## config.mk

```make
export PLATFORM = asap7
export DESIGN_NAME = pipe_control_unit
export DESIGN_NICKNAME = d
export VERILOG_FILES = /design/src/rtl/pipe_ctrl_pkg.sv /design/src/rtl/pipe_control_unit_ctrl_decode.sv /design/src/rtl/pipe_control_unit.sv
export SDC_FILE = /design/constraint.sdc
export NUM_CORES = 1
export LEC_CHECK = 0
export BUFFER_PORTS_ARGS = -buffer_cell BUFx2_ASAP7_75t_R
export CAP_MARGIN = 20
export CORE_ASPECT_RATIO = 0.5
export CORE_MARGIN = 3
export CORE_UTILIZATION = 30
export CORNER = BC
export CTS_BUF_LIST = BUFx2_ASAP7_75t_R
export CTS_CLUSTER_DIAMETER = 20
export DETAILED_ROUTE_END_ITERATION = 7
export GPL_TIMING_DRIVEN = 1
export PLACE_DENSITY = 0.53
export SLEW_MARGIN = 20
export SYNTH_ARGS = -nofsm -noshare
export SYNTH_HDL_FRONTEND = slang
export SYNTH_HIERARCHICAL = 1
export SYNTH_MINIMUM_KEEP_SIZE = 0
export SYNTH_SLANG_ARGS = --single-unit
```

## constraint.sdc

```tcl
# times in ps, capacitances in fF
create_clock -name clk -period 360 [get_ports clk]
set_clock_uncertainty 20 [all_clocks]
set_input_delay 72 -clock clk [delete_from_list [all_inputs] [get_ports clk]]
set_output_delay 72 -clock clk [all_outputs]
set_load 5 [all_outputs]
```

## src/rtl/pipe_ctrl_pkg.sv

```systemverilog
// Shared opcode constants, ALUOp encodings and the per-stage control bundle
// types of the pipelined MIPS control unit.
package pipe_ctrl_pkg;

    localparam int OPC_BITS   = 6;
    localparam int ALUOP_BITS = 2;

    localparam logic [OPC_BITS-1:0] OP_R    = 6'd0;
    localparam logic [OPC_BITS-1:0] OP_J    = 6'd2;
    localparam logic [OPC_BITS-1:0] OP_BEQ  = 6'd4;
    localparam logic [OPC_BITS-1:0] OP_BNE  = 6'd5;
    localparam logic [OPC_BITS-1:0] OP_ADDI = 6'd8;
    localparam logic [OPC_BITS-1:0] OP_ORI  = 6'd13;
    localparam logic [OPC_BITS-1:0] OP_LW   = 6'd35;
    localparam logic [OPC_BITS-1:0] OP_SW   = 6'd43;

    localparam logic [ALUOP_BITS-1:0] ALU_ADD   = 2'b00;
    localparam logic [ALUOP_BITS-1:0] ALU_SUB   = 2'b01;
    localparam logic [ALUOP_BITS-1:0] ALU_FUNCT = 2'b10;
    localparam logic [ALUOP_BITS-1:0] ALU_OR    = 2'b11;

    typedef struct packed {
        logic                  reg_dst;
        logic                  alu_src;
        logic                  ori;
        logic [ALUOP_BITS-1:0] alu_op;
    } ex_ctrl_t;

    typedef struct packed {
        logic mem_read;
        logic mem_write;
        logic branch;
        logic bne;
    } mem_ctrl_t;

    typedef struct packed {
        logic reg_write;
        logic mem_to_reg;
    } wb_ctrl_t;

    localparam ex_ctrl_t  EX_ZERO  = '0;
    localparam mem_ctrl_t MEM_ZERO = '0;
    localparam wb_ctrl_t  WB_ZERO  = '0;

endpackage

```

## src/rtl/pipe_control_unit_ctrl_decode.sv

```systemverilog
// Purely combinational ID-stage decode: opcode to EX/MEM/WB bundle, jump and
// illegal flags, and which source registers the instruction reads.
module ctrl_decode
    import pipe_ctrl_pkg::*;
#(
    parameter int OPCODE_W = 6
) (
    input  logic [OPCODE_W-1:0] i_opcode,
    output ex_ctrl_t            o_ex,
    output mem_ctrl_t           o_mem,
    output wb_ctrl_t            o_wb,
    output logic                o_jump,
    output logic                o_illegal,
    output logic                o_reads_rs,
    output logic                o_reads_rt
);

    always_comb begin
        o_ex       = EX_ZERO;
        o_mem      = MEM_ZERO;
        o_wb       = WB_ZERO;
        o_jump     = 1'b0;
        o_illegal  = 1'b0;
        o_reads_rt = 1'b0;
        case (i_opcode)
            OPCODE_W'(OP_R): begin
                o_ex.reg_dst    = 1'b1;
                o_ex.alu_op     = ALU_FUNCT;
                o_wb.reg_write  = 1'b1;
                o_reads_rt      = 1'b1;
            end
            OPCODE_W'(OP_ADDI): begin
                o_ex.alu_src    = 1'b1;
                o_ex.alu_op     = ALU_ADD;
                o_wb.reg_write  = 1'b1;
            end
            OPCODE_W'(OP_ORI): begin
                o_ex.alu_src    = 1'b1;
                o_ex.ori        = 1'b1;
                o_ex.alu_op     = ALU_OR;
                o_wb.reg_write  = 1'b1;
            end
            OPCODE_W'(OP_LW): begin
                o_ex.alu_src    = 1'b1;
                o_ex.alu_op     = ALU_ADD;
                o_mem.mem_read  = 1'b1;
                o_wb.mem_to_reg = 1'b1;
                o_wb.reg_write  = 1'b1;
            end
            OPCODE_W'(OP_SW): begin
                o_ex.alu_src    = 1'b1;
                o_ex.alu_op     = ALU_ADD;
                o_mem.mem_write = 1'b1;
                o_reads_rt      = 1'b1;
            end
            OPCODE_W'(OP_BEQ): begin
                o_mem.branch    = 1'b1;
                o_ex.alu_op     = ALU_SUB;
                o_reads_rt      = 1'b1;
            end
            OPCODE_W'(OP_BNE): begin
                o_mem.bne       = 1'b1;
                o_ex.alu_op     = ALU_SUB;
                o_reads_rt      = 1'b1;
            end
            OPCODE_W'(OP_J): begin
                o_jump          = 1'b1;
            end
            default: begin
                o_illegal       = 1'b1;
            end
        endcase
        // Every instruction except J reads rs, illegal ones included.
        o_reads_rs = ~o_jump;
    end

endmodule

```

## src/rtl/pipe_control_unit.sv

```systemverilog
// Pipelined MIPS control unit: ID decode, ID/EX-EX/MEM-MEM/WB control registers,
// load-use stall and jump/branch flush. Optional sticky trap via ILLEGAL_TRAP_EN.
module pipe_control_unit
    import pipe_ctrl_pkg::*;
#(
    parameter int OPCODE_W = 6,
    parameter int REG_W    = 5,
    parameter int ALUOP_W  = 2
) (
    input  logic                clk,
    input  logic                rst,
    input  logic [OPCODE_W-1:0] id_opcode,
    input  logic [REG_W-1:0]    id_rs,
    input  logic [REG_W-1:0]    id_rt,
    input  logic                branch_taken,
    output logic                pc_write,
    output logic                ifid_write,
    output logic                ifid_flush,
    output logic                id_jump,
    output logic                ex_reg_dst,
    output logic                ex_alu_src,
    output logic                ex_ori,
    output logic [ALUOP_W-1:0]  ex_alu_op,
    output logic                mem_read,
    output logic                mem_write,
    output logic                mem_branch,
    output logic                mem_bne,
    output logic                wb_reg_write,
    output logic                wb_mem_to_reg,
    output logic                illegal_op
`ifdef ILLEGAL_TRAP_EN
    ,
    output logic                trap_flag,
    output logic [OPCODE_W-1:0] trap_opcode
`endif
);

    ex_ctrl_t   w_dec_ex;
    mem_ctrl_t  w_dec_mem;
    wb_ctrl_t   w_dec_wb;
    logic       w_jump;
    logic       w_illegal;
    logic       w_reads_rs;
    logic       w_reads_rt;
    logic       w_hazard;
    logic       w_bubble;

    ex_ctrl_t   r_idex_ex;
    mem_ctrl_t  r_idex_mem;
    wb_ctrl_t   r_idex_wb;
    logic [REG_W-1:0] r_idex_rt;
    mem_ctrl_t  r_exmem_mem;
    wb_ctrl_t   r_exmem_wb;
    wb_ctrl_t   r_memwb_wb;

    ctrl_decode #(.OPCODE_W(OPCODE_W)) u_decode (
        .i_opcode   (id_opcode),
        .o_ex       (w_dec_ex),
        .o_mem      (w_dec_mem),
        .o_wb       (w_dec_wb),
        .o_jump     (w_jump),
        .o_illegal  (w_illegal),
        .o_reads_rs (w_reads_rs),
        .o_reads_rt (w_reads_rt)
    );

    assign w_hazard = r_idex_mem.mem_read && (r_idex_rt != '0) &&
                      ((w_reads_rs && (id_rs == r_idex_rt)) ||
                       (w_reads_rt && (id_rt == r_idex_rt)));
    assign w_bubble = branch_taken || w_hazard;

    // A taken branch overrides the stall; reset masks every ID-side strobe.
    assign pc_write   = rst || branch_taken || !w_hazard;
    assign ifid_write = pc_write;
    assign ifid_flush = !rst && (branch_taken || (w_jump && !w_hazard));
    assign id_jump    = !rst && w_jump;
    assign illegal_op = !rst && w_illegal && !w_bubble;

    always_ff @(posedge clk) begin
        if (rst) begin
            r_idex_ex   <= EX_ZERO;
            r_idex_mem  <= MEM_ZERO;
            r_idex_wb   <= WB_ZERO;
            r_idex_rt   <= '0;
            r_exmem_mem <= MEM_ZERO;
            r_exmem_wb  <= WB_ZERO;
            r_memwb_wb  <= WB_ZERO;
        end else begin
            if (w_bubble) begin
                r_idex_ex  <= EX_ZERO;
                r_idex_mem <= MEM_ZERO;
                r_idex_wb  <= WB_ZERO;
                r_idex_rt  <= '0;
            end else begin
                r_idex_ex  <= w_dec_ex;
                r_idex_mem <= w_dec_mem;
                r_idex_wb  <= w_dec_wb;
                r_idex_rt  <= id_rt;
            end
            if (branch_taken) begin
                r_exmem_mem <= MEM_ZERO;
                r_exmem_wb  <= WB_ZERO;
            end else begin
                r_exmem_mem <= r_idex_mem;
                r_exmem_wb  <= r_idex_wb;
            end
            r_memwb_wb <= r_exmem_wb;
        end
    end

    assign ex_reg_dst    = r_idex_ex.reg_dst;
    assign ex_alu_src    = r_idex_ex.alu_src;
    assign ex_ori        = r_idex_ex.ori;
    assign ex_alu_op     = ALUOP_W'(r_idex_ex.alu_op);
    assign mem_read      = r_exmem_mem.mem_read;
    assign mem_write     = r_exmem_mem.mem_write;
    assign mem_branch    = r_exmem_mem.branch;
    assign mem_bne       = r_exmem_mem.bne;
    assign wb_reg_write  = r_memwb_wb.reg_write;
    assign wb_mem_to_reg = r_memwb_wb.mem_to_reg;

`ifdef ILLEGAL_TRAP_EN
    logic                r_trap_flag;
    logic [OPCODE_W-1:0] r_trap_opcode;

    // First reported illegal opcode wins; the flag stays until reset.
    always_ff @(posedge clk) begin
        if (rst) begin
            r_trap_flag   <= 1'b0;
            r_trap_opcode <= '0;
        end else if (illegal_op && !r_trap_flag) begin
            r_trap_flag   <= 1'b1;
            r_trap_opcode <= id_opcode;
        end
    end

    assign trap_flag   = r_trap_flag;
    assign trap_opcode = r_trap_opcode;
`endif

endmodule

```

==> impl_metrics.yaml, run 1 <==
clock_network:
  cts_hold_buf: 0
  cts_buffers: 3
  path_clk_slew_ps: 29
  ctsRootBufferMaster: "BUFx2"
  cts.path.max_buffers: 2
  clock_latency_ps: 36
  cts_max_level: 1
  clock_sinks: 24
  cts-resized-gates: 0
  postCtsSetupRepairBufs: 0
  tritoncts: "done"
sta:
  period_share: 0.957
  slew_violations: 0
  fin_crit_ps: 344
  fmax_ghz: 2.90
  rsz0062_at_grt: "no"
  hold_viol: 0
  finalSetupTns_ps: 0
  setup_viol: 0
  worst_pin_slew_ps: 83.4
  slew_headroom: 0.739
setup_path:
  crit_required_ps: 268
  critPathMaxFanout: 8
  cp_slowest_stage_delay_ps: 38
  worstPathCellList: "BUFx2, INVx3, AND2x4, AND4x1, OA21x2, AND2x2, AOI22x1, OR3x4, BUFx2"
  critPathMostFrequentCell: "BUFx2"
  worstPathArrival_ps: 252
  cp-end-kind: "output port"
  cp-start-kind: "input pin"
  cp_slowest_cell: "OR3x4"
  criticalPathCategory: "input pin to output port"
drt:
  wirelength_um: 389
  wl_per_cell_um: 1.90
  drt_iter0_drc: 38
  dr.pass1.iters: 4
  drc_errors: 0
  postRouteAntennaNets: 0
  avgViaCountPerCell: 5.85
  dr_total_vias: 1200
final_layout:
  final.fill_count: 289
  seqCellArea_um2: 7.00
  reg_top3: "r_idex_rt (5), r_idex_mem (4)"
  largest_reg_flops: 5
  final_cells: 205
  syn2layout_area_growth_pct: 17.6
  final_util: 0.379
  n_antenna_cell: 0
  regMostFlops: "r_idex_rt"
  drive_above_1_share: 0.545
  multi_input_area_um2: 8.98
  layout.nets: 187
placement:
  gp_congestion: 0.499
  port_buffers: 34
  dp.cells: 201
  hpwl_um: 325
floorplan:
  die_w_um: 17.0
  core_um2: 56.0
  fp.dieH_um: 11.5
  dieArea_um2: 195
  start_util: 0.322
  num_rows: 19
  ioPinCount: 35
power_and_ir_drop:
  cellPowerDensity_nw_per_um2: 8330
  pwr-share-clk: 0.243
  ir_drop_v: 0.00311
  comb_power_share: 0.179
  p_switching_mw: 0.0466
  sw_frac_of_total: 0.264
  p_leak_nw: 13.4
  power_frac_seq: 0.578
  finalPower_mw: 0.177
  p_int_mw: 0.130
worst_hold_path:
  hold_path_class: "register to register"
synthesis:
  synth_top_area_frac: 0.388
  ys_seq_area_frac: 0.388
  netlist_area_um2: 18.0
  ys_async_sr_fraction: 0
  synth_nets: 155
  ys_ff_latch: 24
  synth_flop_cell: "DFFHQNx1"
  synth_area_leaders: "DFFHQNx1 39%, OA211x2 12%, XOR2x2 8.0%"
  yosysWarnings: 33
  syn_inst: 136
  postSynthAreaPerCell_um2: 0.133
  synth_common_cells: "24 x DFFHQNx1, 20 x INVx1, 19 x OA211x2, 10 x NOR2x1, 9 x XOR2x2"
  synth.distinct_cells: 30
  netlist.top_cell.by_area: "DFFHQNx1"
  yosysMostFrequentCell: "DFFHQNx1"
global_route:
  grt_pass1_wl_um: 601
  globalRouteTotalUtil: 0.0243
  grt_max_degree: 20
  grt_pass1_vias: 1153
  grt.overflow.total: 0
flow_run:
  maxCapViolCount: 0
status:
  outcome: "complete, no violations"
logic make-up (layout without fill, tap and decap cells):
logic type               Yosys count  count (layout)  synth area share
buffers and inverters             33              64             0.114
flip-flops                        24              24             0.388
AO/OA/AOI/OAI                     31              31             0.196
XOR/XNOR                          10              10            0.0897
AND/OR/NAND/NOR                   37              37             0.205
adder cells (fa/ha/maj)            1               1           0.00728
metrics by stage:
step / worst slack (ps) / area, µm² / hold slack (ps)
6_report: 15.6 / 21.2 / 12.2
5_1_grt: 9.02 / 21.2 / 12.9
4_1_cts: 15.9 / 21.2 / 12.3
3_5_place_dp: 16.1 / 20.9 / 12.9
3_3_place_gp: 18.3 / 20.9 / 12.9
2_1_floorplan: 19.6 / 18.0 / 12.4
placed cells by master, fill, tap and decap left out, types with 2 or more instances in the layout:
cell type and n:
AND2x2 5, INVx3 2, BUFx3 4, INVx1 20
AND3x1 6, OA211x2 19, AND4x1 3, OR2x2 3
OR3x1 3, XOR2x2 9, NOR2x1 10, AO21x1 3
DFFHQNx1 24, OA21x2 4, BUFx2 37
path summary, 6_finish.rpt:
check             cells after the start  slack, ps                      end                startpoint
setup / recovery                      9         16               ifid_write              id_opcode[2]
hold reg to reg                       1         12     mem_write$_SDFF_PP0_  r_idex_mem[2]$_SDFF_PP0_
hold / removal                        1         12     mem_write$_SDFF_PP0_  r_idex_mem[2]$_SDFF_PP0_
setup reg to reg                      5        171  r_idex_rt[4]$_SDFF_PP0_   r_idex_rt[2]$_SDFF_PP0_
power by group through the flow:
stage | combinational (mW) | sequential [mW] | clock (mW)
global route | 0.0332 | 0.102 | 0.0470
detailed placement | 0.0319 | 0.106 | 0
floorplan | 0.0248 | 0.106 | 0
finish | 0.0317 | 0.102 | 0.0429
global placement | 0.0319 | 0.106 | 0
CTS | 0.0319 | 0.102 | 0.0440
area by class of cell:
| type | count | area share |
|---|---|---|
| clock inverters | 1 | 0.00275 |
| well taps | 38 | 0.0522 |
| repair buffers | 38 | 0.133 |
| inverters | 22 | 0.0481 |
| flip-flops and latches | 24 | 0.330 |
| clock buffers | 3 | 0.0103 |
| multi-input cells | 79 | 0.423 |
metal layers:
metal,vias to the layer above,wire (µm),track usage
M1,515,-,-
M2,597,152,0.0503
M3,65,158,0.0410
M4,23,41,0.0139
M5,0,36,0.0152
M6,0,0,0
M7,-,0,0
critical path, delay by kind of cell:
family	cells	cell delay [ps]
simple gates	4	90
buf+inv	3	52
compound gates	2	35
Note: power is estimated with default switching activity, not from simulation.
==> inputs of run 2 (changes only) <==
CORE_UTILIZATION = 55   (was 30)
PLACE_DENSITY = 0.85   (was 0.53)
SETUP_SLACK_MARGIN = 40.0   (was unset)
==> impl_metrics.yaml, run 2 (synthesis gave the netlist of run 1 again) <==
status:
  outcome: "complete, no violations"
drt:
  dr.pass1.iters: 4
  wl_m2_um: 126
  wl_m4_um: 61
  drc_errors: 0
  avgViaCountPerCell: 6.21
  drt_iter0_drc: 66
  postRouteAntennaNets: 0
  m3_length_um: 148
  wl_per_cell_um: 1.84
  dr_total_vias: 1254
  wirelength_um: 372
clock_network:
  cts.path.max_buffers: 2
  cts_hold_buf: 0
  clock_latency_ps: 35
  path_clk_slew_ps: 27
  cts_max_level: 1
  tritoncts: "done"
  ctsRootBufferMaster: "BUFx2"
  cts_buffers: 3
  clock_sinks: 24
final_layout:
  layout_common_cells: "29 x BUFx2, 24 x DFFHQNx1, 20 x INVx1"
  n_antenna_cell: 0
  final.fill_count: 143
  reg_top3: "r_idex_rt (5), r_idex_mem (4)"
  final_cells: 202
  mostFrequentLayoutCell: "BUFx2"
  fin_area_um2: 22.7
  syn2layout_area_growth_pct: 25.8
  drive_above_1_share: 0.569
  largest_reg_flops: 5
  layout.nets: 195
  regMostFlops: "r_idex_rt"
sta:
  fin_crit_ps: 316
  finalSetupTns_ps: 0
  slew_headroom: 0.792
  hold_viol: 0
  timing.hold.ws_ps: 12.1
  setup_viol: 0
  fmax_ghz: 3.17
  fin_ws_ps: 44.5
  period_share: 0.877
  slew_violations: 0
  worst_pin_slew_ps: 66.4
  rsz0062_at_grt: "no"
setup_path:
  regToRegSetupSlack_ps: 168
  cp-end-kind: "output port"
  worstPathArrival_ps: 224
  criticalPathCategory: "input pin to output port"
  critPathMaxFanout: 7
  timing.rr.start: "r_idex_rt[1]$_SDFF_PP0_"
  crit_required_ps: 268
  timing.rr.end: "r_idex_mem[1]$_SDFF_PP0_"
  r2r_cells: 5
  cp-start-kind: "input pin"
power_and_ir_drop:
  cellPowerDensity_nw_per_um2: 7930
  power_frac_seq: 0.567
  ir_drop_v: 0.00205
  comb_power_share: 0.215
  p_int_mw: 0.135
  p_leak_nw: 15.7
  pwr-share-clk: 0.218
  p_switching_mw: 0.0448
  sw_frac_of_total: 0.249
placement:
  port_buffers: 34
  dp_worst_setup_slack_ps: 24.4
  placed_area_um2: 20.6
  gp_congestion: 0.506
  dp.cells: 189
  hpwl_um: 307
flow_run:
  maxCapViolCount: 0
global_route:
  grt_max_degree: 20
  grt_pass1_wl_um: 561
  grt.overflow.total: 0
  globalRouteTotalUtil: 0.0317
  grt_pass1_vias: 1160
worst_hold_path:
  min_to: "r_exmem_wb[1]$_SDFF_PP0_"
  holdCritStartpoint: "r_idex_wb[1]$_SDFF_PP0_"
  hold_path_class: "register to register"
  worstHoldPathCells: 1
floorplan:
  fp.dieH_um: 10.0
  die_w_um: 14.1
  num_rows: 14
  dieArea_um2: 142
  core_um2: 30.4
  start_util: 0.593
  ioPinCount: 35
run 2: worst max-delay path by stage:
stage	start	end	cells after the start
after floorplan	id_opcode[1]	pc_write	9
after global placement	id_opcode[2]	pc_write	9
after detailed placement	id_opcode[2]	ifid_write	9
after CTS	id_opcode[2]	ifid_write	9
after global routing	id_opcode[5]	ifid_write	9
final	id_opcode[5]	ifid_write	9
run 2: per-layer routing:
layer / track usage / vias up / part of all wire
M1: - / 530 / -
M2: 0.0614 / 614 / 0.34
M3: 0.0503 / 78 / 0.40
M4: 0.0224 / 32 / 0.16
M5: 0.0241 / 0 / 0.094
M6: 0 / 0 / 0
M7: 0 / - / 0
run 2: timing repair:
action | CTS | global route
pin swaps | 5 | 9
setup endpoints to repair | 4 | 4
setup buffers | 4 | 6
resized for setup | 18 | 8
cloned | 0 | 0
run 2: layout make-up:
type,count,area [µm²],area share
multi-input cells,79,9.14,0.403
flip-flops and latches,24,7.00,0.308
repair buffers,46,4.46,0.197
inverters,22,1.05,0.0463
well taps,28,0.816,0.0360
clock buffers,3,0.219,0.00964
run 2: power by group through the flow:
stage,Clock [mW],Combinational [mW],Sequential (mW)
floorplan,0,0.0270,0.106
global placement,0,0.0319,0.106
detailed placement,0,0.0323,0.106
CTS,0.0395,0.0352,0.102
global route,0.0416,0.0400,0.102
finish,0.0392,0.0387,0.102
run 2: per-stage QoR:
stage	total power, mW	util
after CTS	0.177	0.713
after global placement	0.138	0.679
after floorplan	0.133	-
final	0.180	0.746
after global routing	0.184	0.746
after detailed placement	0.138	0.679
run 2: critical path, cell delays in order:
cell and delay (ps):
BUFx12f 11, OR2x6 18, AOI21x1 9, AND2x2 15, OA21x2 15, AND2x2 15
AOI22x1 13, OR3x4 37, BUFx6f 16
==> inputs of run 3 (changes only) <==
CORE_UTILIZATION = 48   (was 55)
PLACE_DENSITY = 0.76   (was 0.85)
==> impl_metrics.yaml, run 3 (synthesis gave the netlist of run 1 again) <==
final_layout:
  largest_reg_flops: 5
  final.fill_count: 188
  layout.nets: 194
  layout_common_cells: "30 x BUFx2, 24 x DFFHQNx1, 20 x INVx1"
  mostFrequentLayoutCell: "BUFx2"
  n_antenna_cell: 0
  reg_top3: "r_idex_rt (5), r_idex_mem (4)"
  multi_input_area_um2: 9.20
  syn2layout_area_growth_pct: 25.7
  drive_above_1_share: 0.569
  fin_area_um2: 22.7
  regMostFlops: "r_idex_rt"
  seqCellArea_um2: 7.00
drt:
  dr.pass1.iters: 4
  avgViaCountPerCell: 6.31
  wirelength_um: 375
  dr_total_vias: 1288
  drc_errors: 0
  wl_per_cell_um: 1.84
  postRouteAntennaNets: 0
  drt_iter0_drc: 38
power_and_ir_drop:
  cellPowerDensity_nw_per_um2: 8050
  finalPower_mw: 0.182
  ir_drop_v: 0.00219
  p_leak_nw: 15.7
placement:
  placed_area_um2: 20.7
  hpwl_um: 307
  port_buffers: 34
  gp_congestion: 0.498
clock_network:
  cts_max_level: 1
  ctsRootBufferMaster: "BUFx2"
  clock_sinks: 24
  cts_buffers: 3
  path_clk_slew_ps: 28
  tritoncts: "done"
  cts_hold_buf: 0
  clock_latency_ps: 36
  cts.path.max_buffers: 2
worst_hold_path:
  hold_path_class: "register to register"
setup_path:
  worstPathCellList: "BUFx2, OR3x1, OR4x2, AND2x4, AOI22x1, OA211x2, BUFx3"
  cp_slowest_stage_delay_ps: 34
  criticalPathCategory: "input pin to output port"
  timing.rr.end: "r_idex_mem[1]$_SDFF_PP0_"
  worstSetupEndpoint: "illegal_op"
  cp-startpoint: "id_opcode[3]"
  cp_slowest_cell: "OR4x2"
  worstPathArrival_ps: 225
  cp-end-kind: "output port"
  crit_required_ps: 268
  regToRegSetupSlack_ps: 157
  timing.rr.start: "r_idex_rt[1]$_SDFF_PP0_"
  cp-start-kind: "input pin"
  r2r_cells: 6
  critPathMaxFanout: 8
global_route:
  grt_max_degree: 20
  grt_pass1_wl_um: 568
  grt.overflow.total: 0
  grt_pass1_vias: 1110
  globalRouteTotalUtil: 0.0295
flow_run:
  maxCapViolCount: 0
status:
  outcome: "complete, no violations"
floorplan:
  dieArea_um2: 152
  core_um2: 35.0
  ioPinCount: 35
  fp.dieH_um: 10.3
  num_rows: 15
  die_w_um: 14.7
  start_util: 0.515
sta:
  rsz0062_at_grt: "yes"
  slew_violations: 0
  slew_headroom: 0.794
  fin_crit_ps: 317
  finalSetupTns_ps: 0
  worst_pin_slew_ps: 66.1
  fmax_ghz: 3.16
  hold_viol: 0
  period_share: 0.879
  setup_viol: 0
[run 3: per-layer routing]
| metal | track usage | wire, µm | vias to the layer above |
|---|---|---|---|
| M7 | 0 | 0 | - |
| M6 | 0 | 0 | 0 |
| M5 | 0.0186 | 29 | 2 |
| M4 | 0.0233 | 67 | 25 |
| M3 | 0.0438 | 142 | 86 |
| M2 | 0.0616 | 135 | 646 |
| M1 | - | - | 529 |
[run 3: final cells by class]
type,count,area share
well taps,30,0.0386
flip-flops and latches,24,0.309
inverters,22,0.0463
repair buffers,45,0.188
multi-input cells,79,0.406
clock buffers,3,0.00965
clock inverters,1,0.00257
[run 3: how the worst min path moves through the flow]
stage,start,endpoint,slack [ps],cells after the start
after floorplan,r_exmem_wb[0]$_SDFF_PP0_,wb_mem_to_reg$_SDFF_PP0_,12,1
after global placement,r_exmem_wb[0]$_SDFF_PP0_,wb_mem_to_reg$_SDFF_PP0_,13,1
after detailed placement,r_exmem_wb[0]$_SDFF_PP0_,wb_mem_to_reg$_SDFF_PP0_,13,1
after CTS,r_idex_wb[1]$_SDFF_PP0_,r_exmem_wb[1]$_SDFF_PP0_,12,1
after global routing,r_idex_mem[2]$_SDFF_PP0_,mem_write$_SDFF_PP0_,14,1
final,r_idex_mem[2]$_SDFF_PP0_,mem_write$_SDFF_PP0_,13,1
[run 3: power by group]
group	internal, mW	total (mW)	leakage, nW	switching (mW)
combinational	0.0220	0.0380	11.6	0.0161
sequential	0.101	0.102	3.95	0.00109
clock	0.0124	0.0423	0.163	0.0299
total	0.135	0.182	15.7	0.0470
[run 3: critical path: cells and delay by family]
| family | cells | cell delay (ps) |
|---|---|---|
| buffers and inverters | 2 | 35 |
| AND/OR/NAND/NOR | 3 | 75 |
| AO/OA/AOI/OAI | 2 | 40 |
[run 3: repair_timing]
| item | in CTS | in global routing |
|---|---|---|
| pin swaps | 5 | 6 |
| endpoints found under the setup margin | 4 | 4 |
| endpoints found under the hold margin | 0 | 0 |
| setup buffers | 5 | 4 |
| gates resized for setup | 19 | 6 |
[run 3: stage by stage]
step | hold slack [ps] | std cells | worst slack (ps) | util
final | 12.9 | 204 | 43.5 | 0.648
after global routing | 14.3 | 204 | 38.9 | 0.648
after detailed placement | 13.0 | 191 | 22.7 | 0.592
after floorplan | 12.4 | 136 | 30.0 | -
after CTS | 12.4 | 200 | 40.7 | 0.626
after global placement | 12.8 | 191 | 26.4 | 0.592
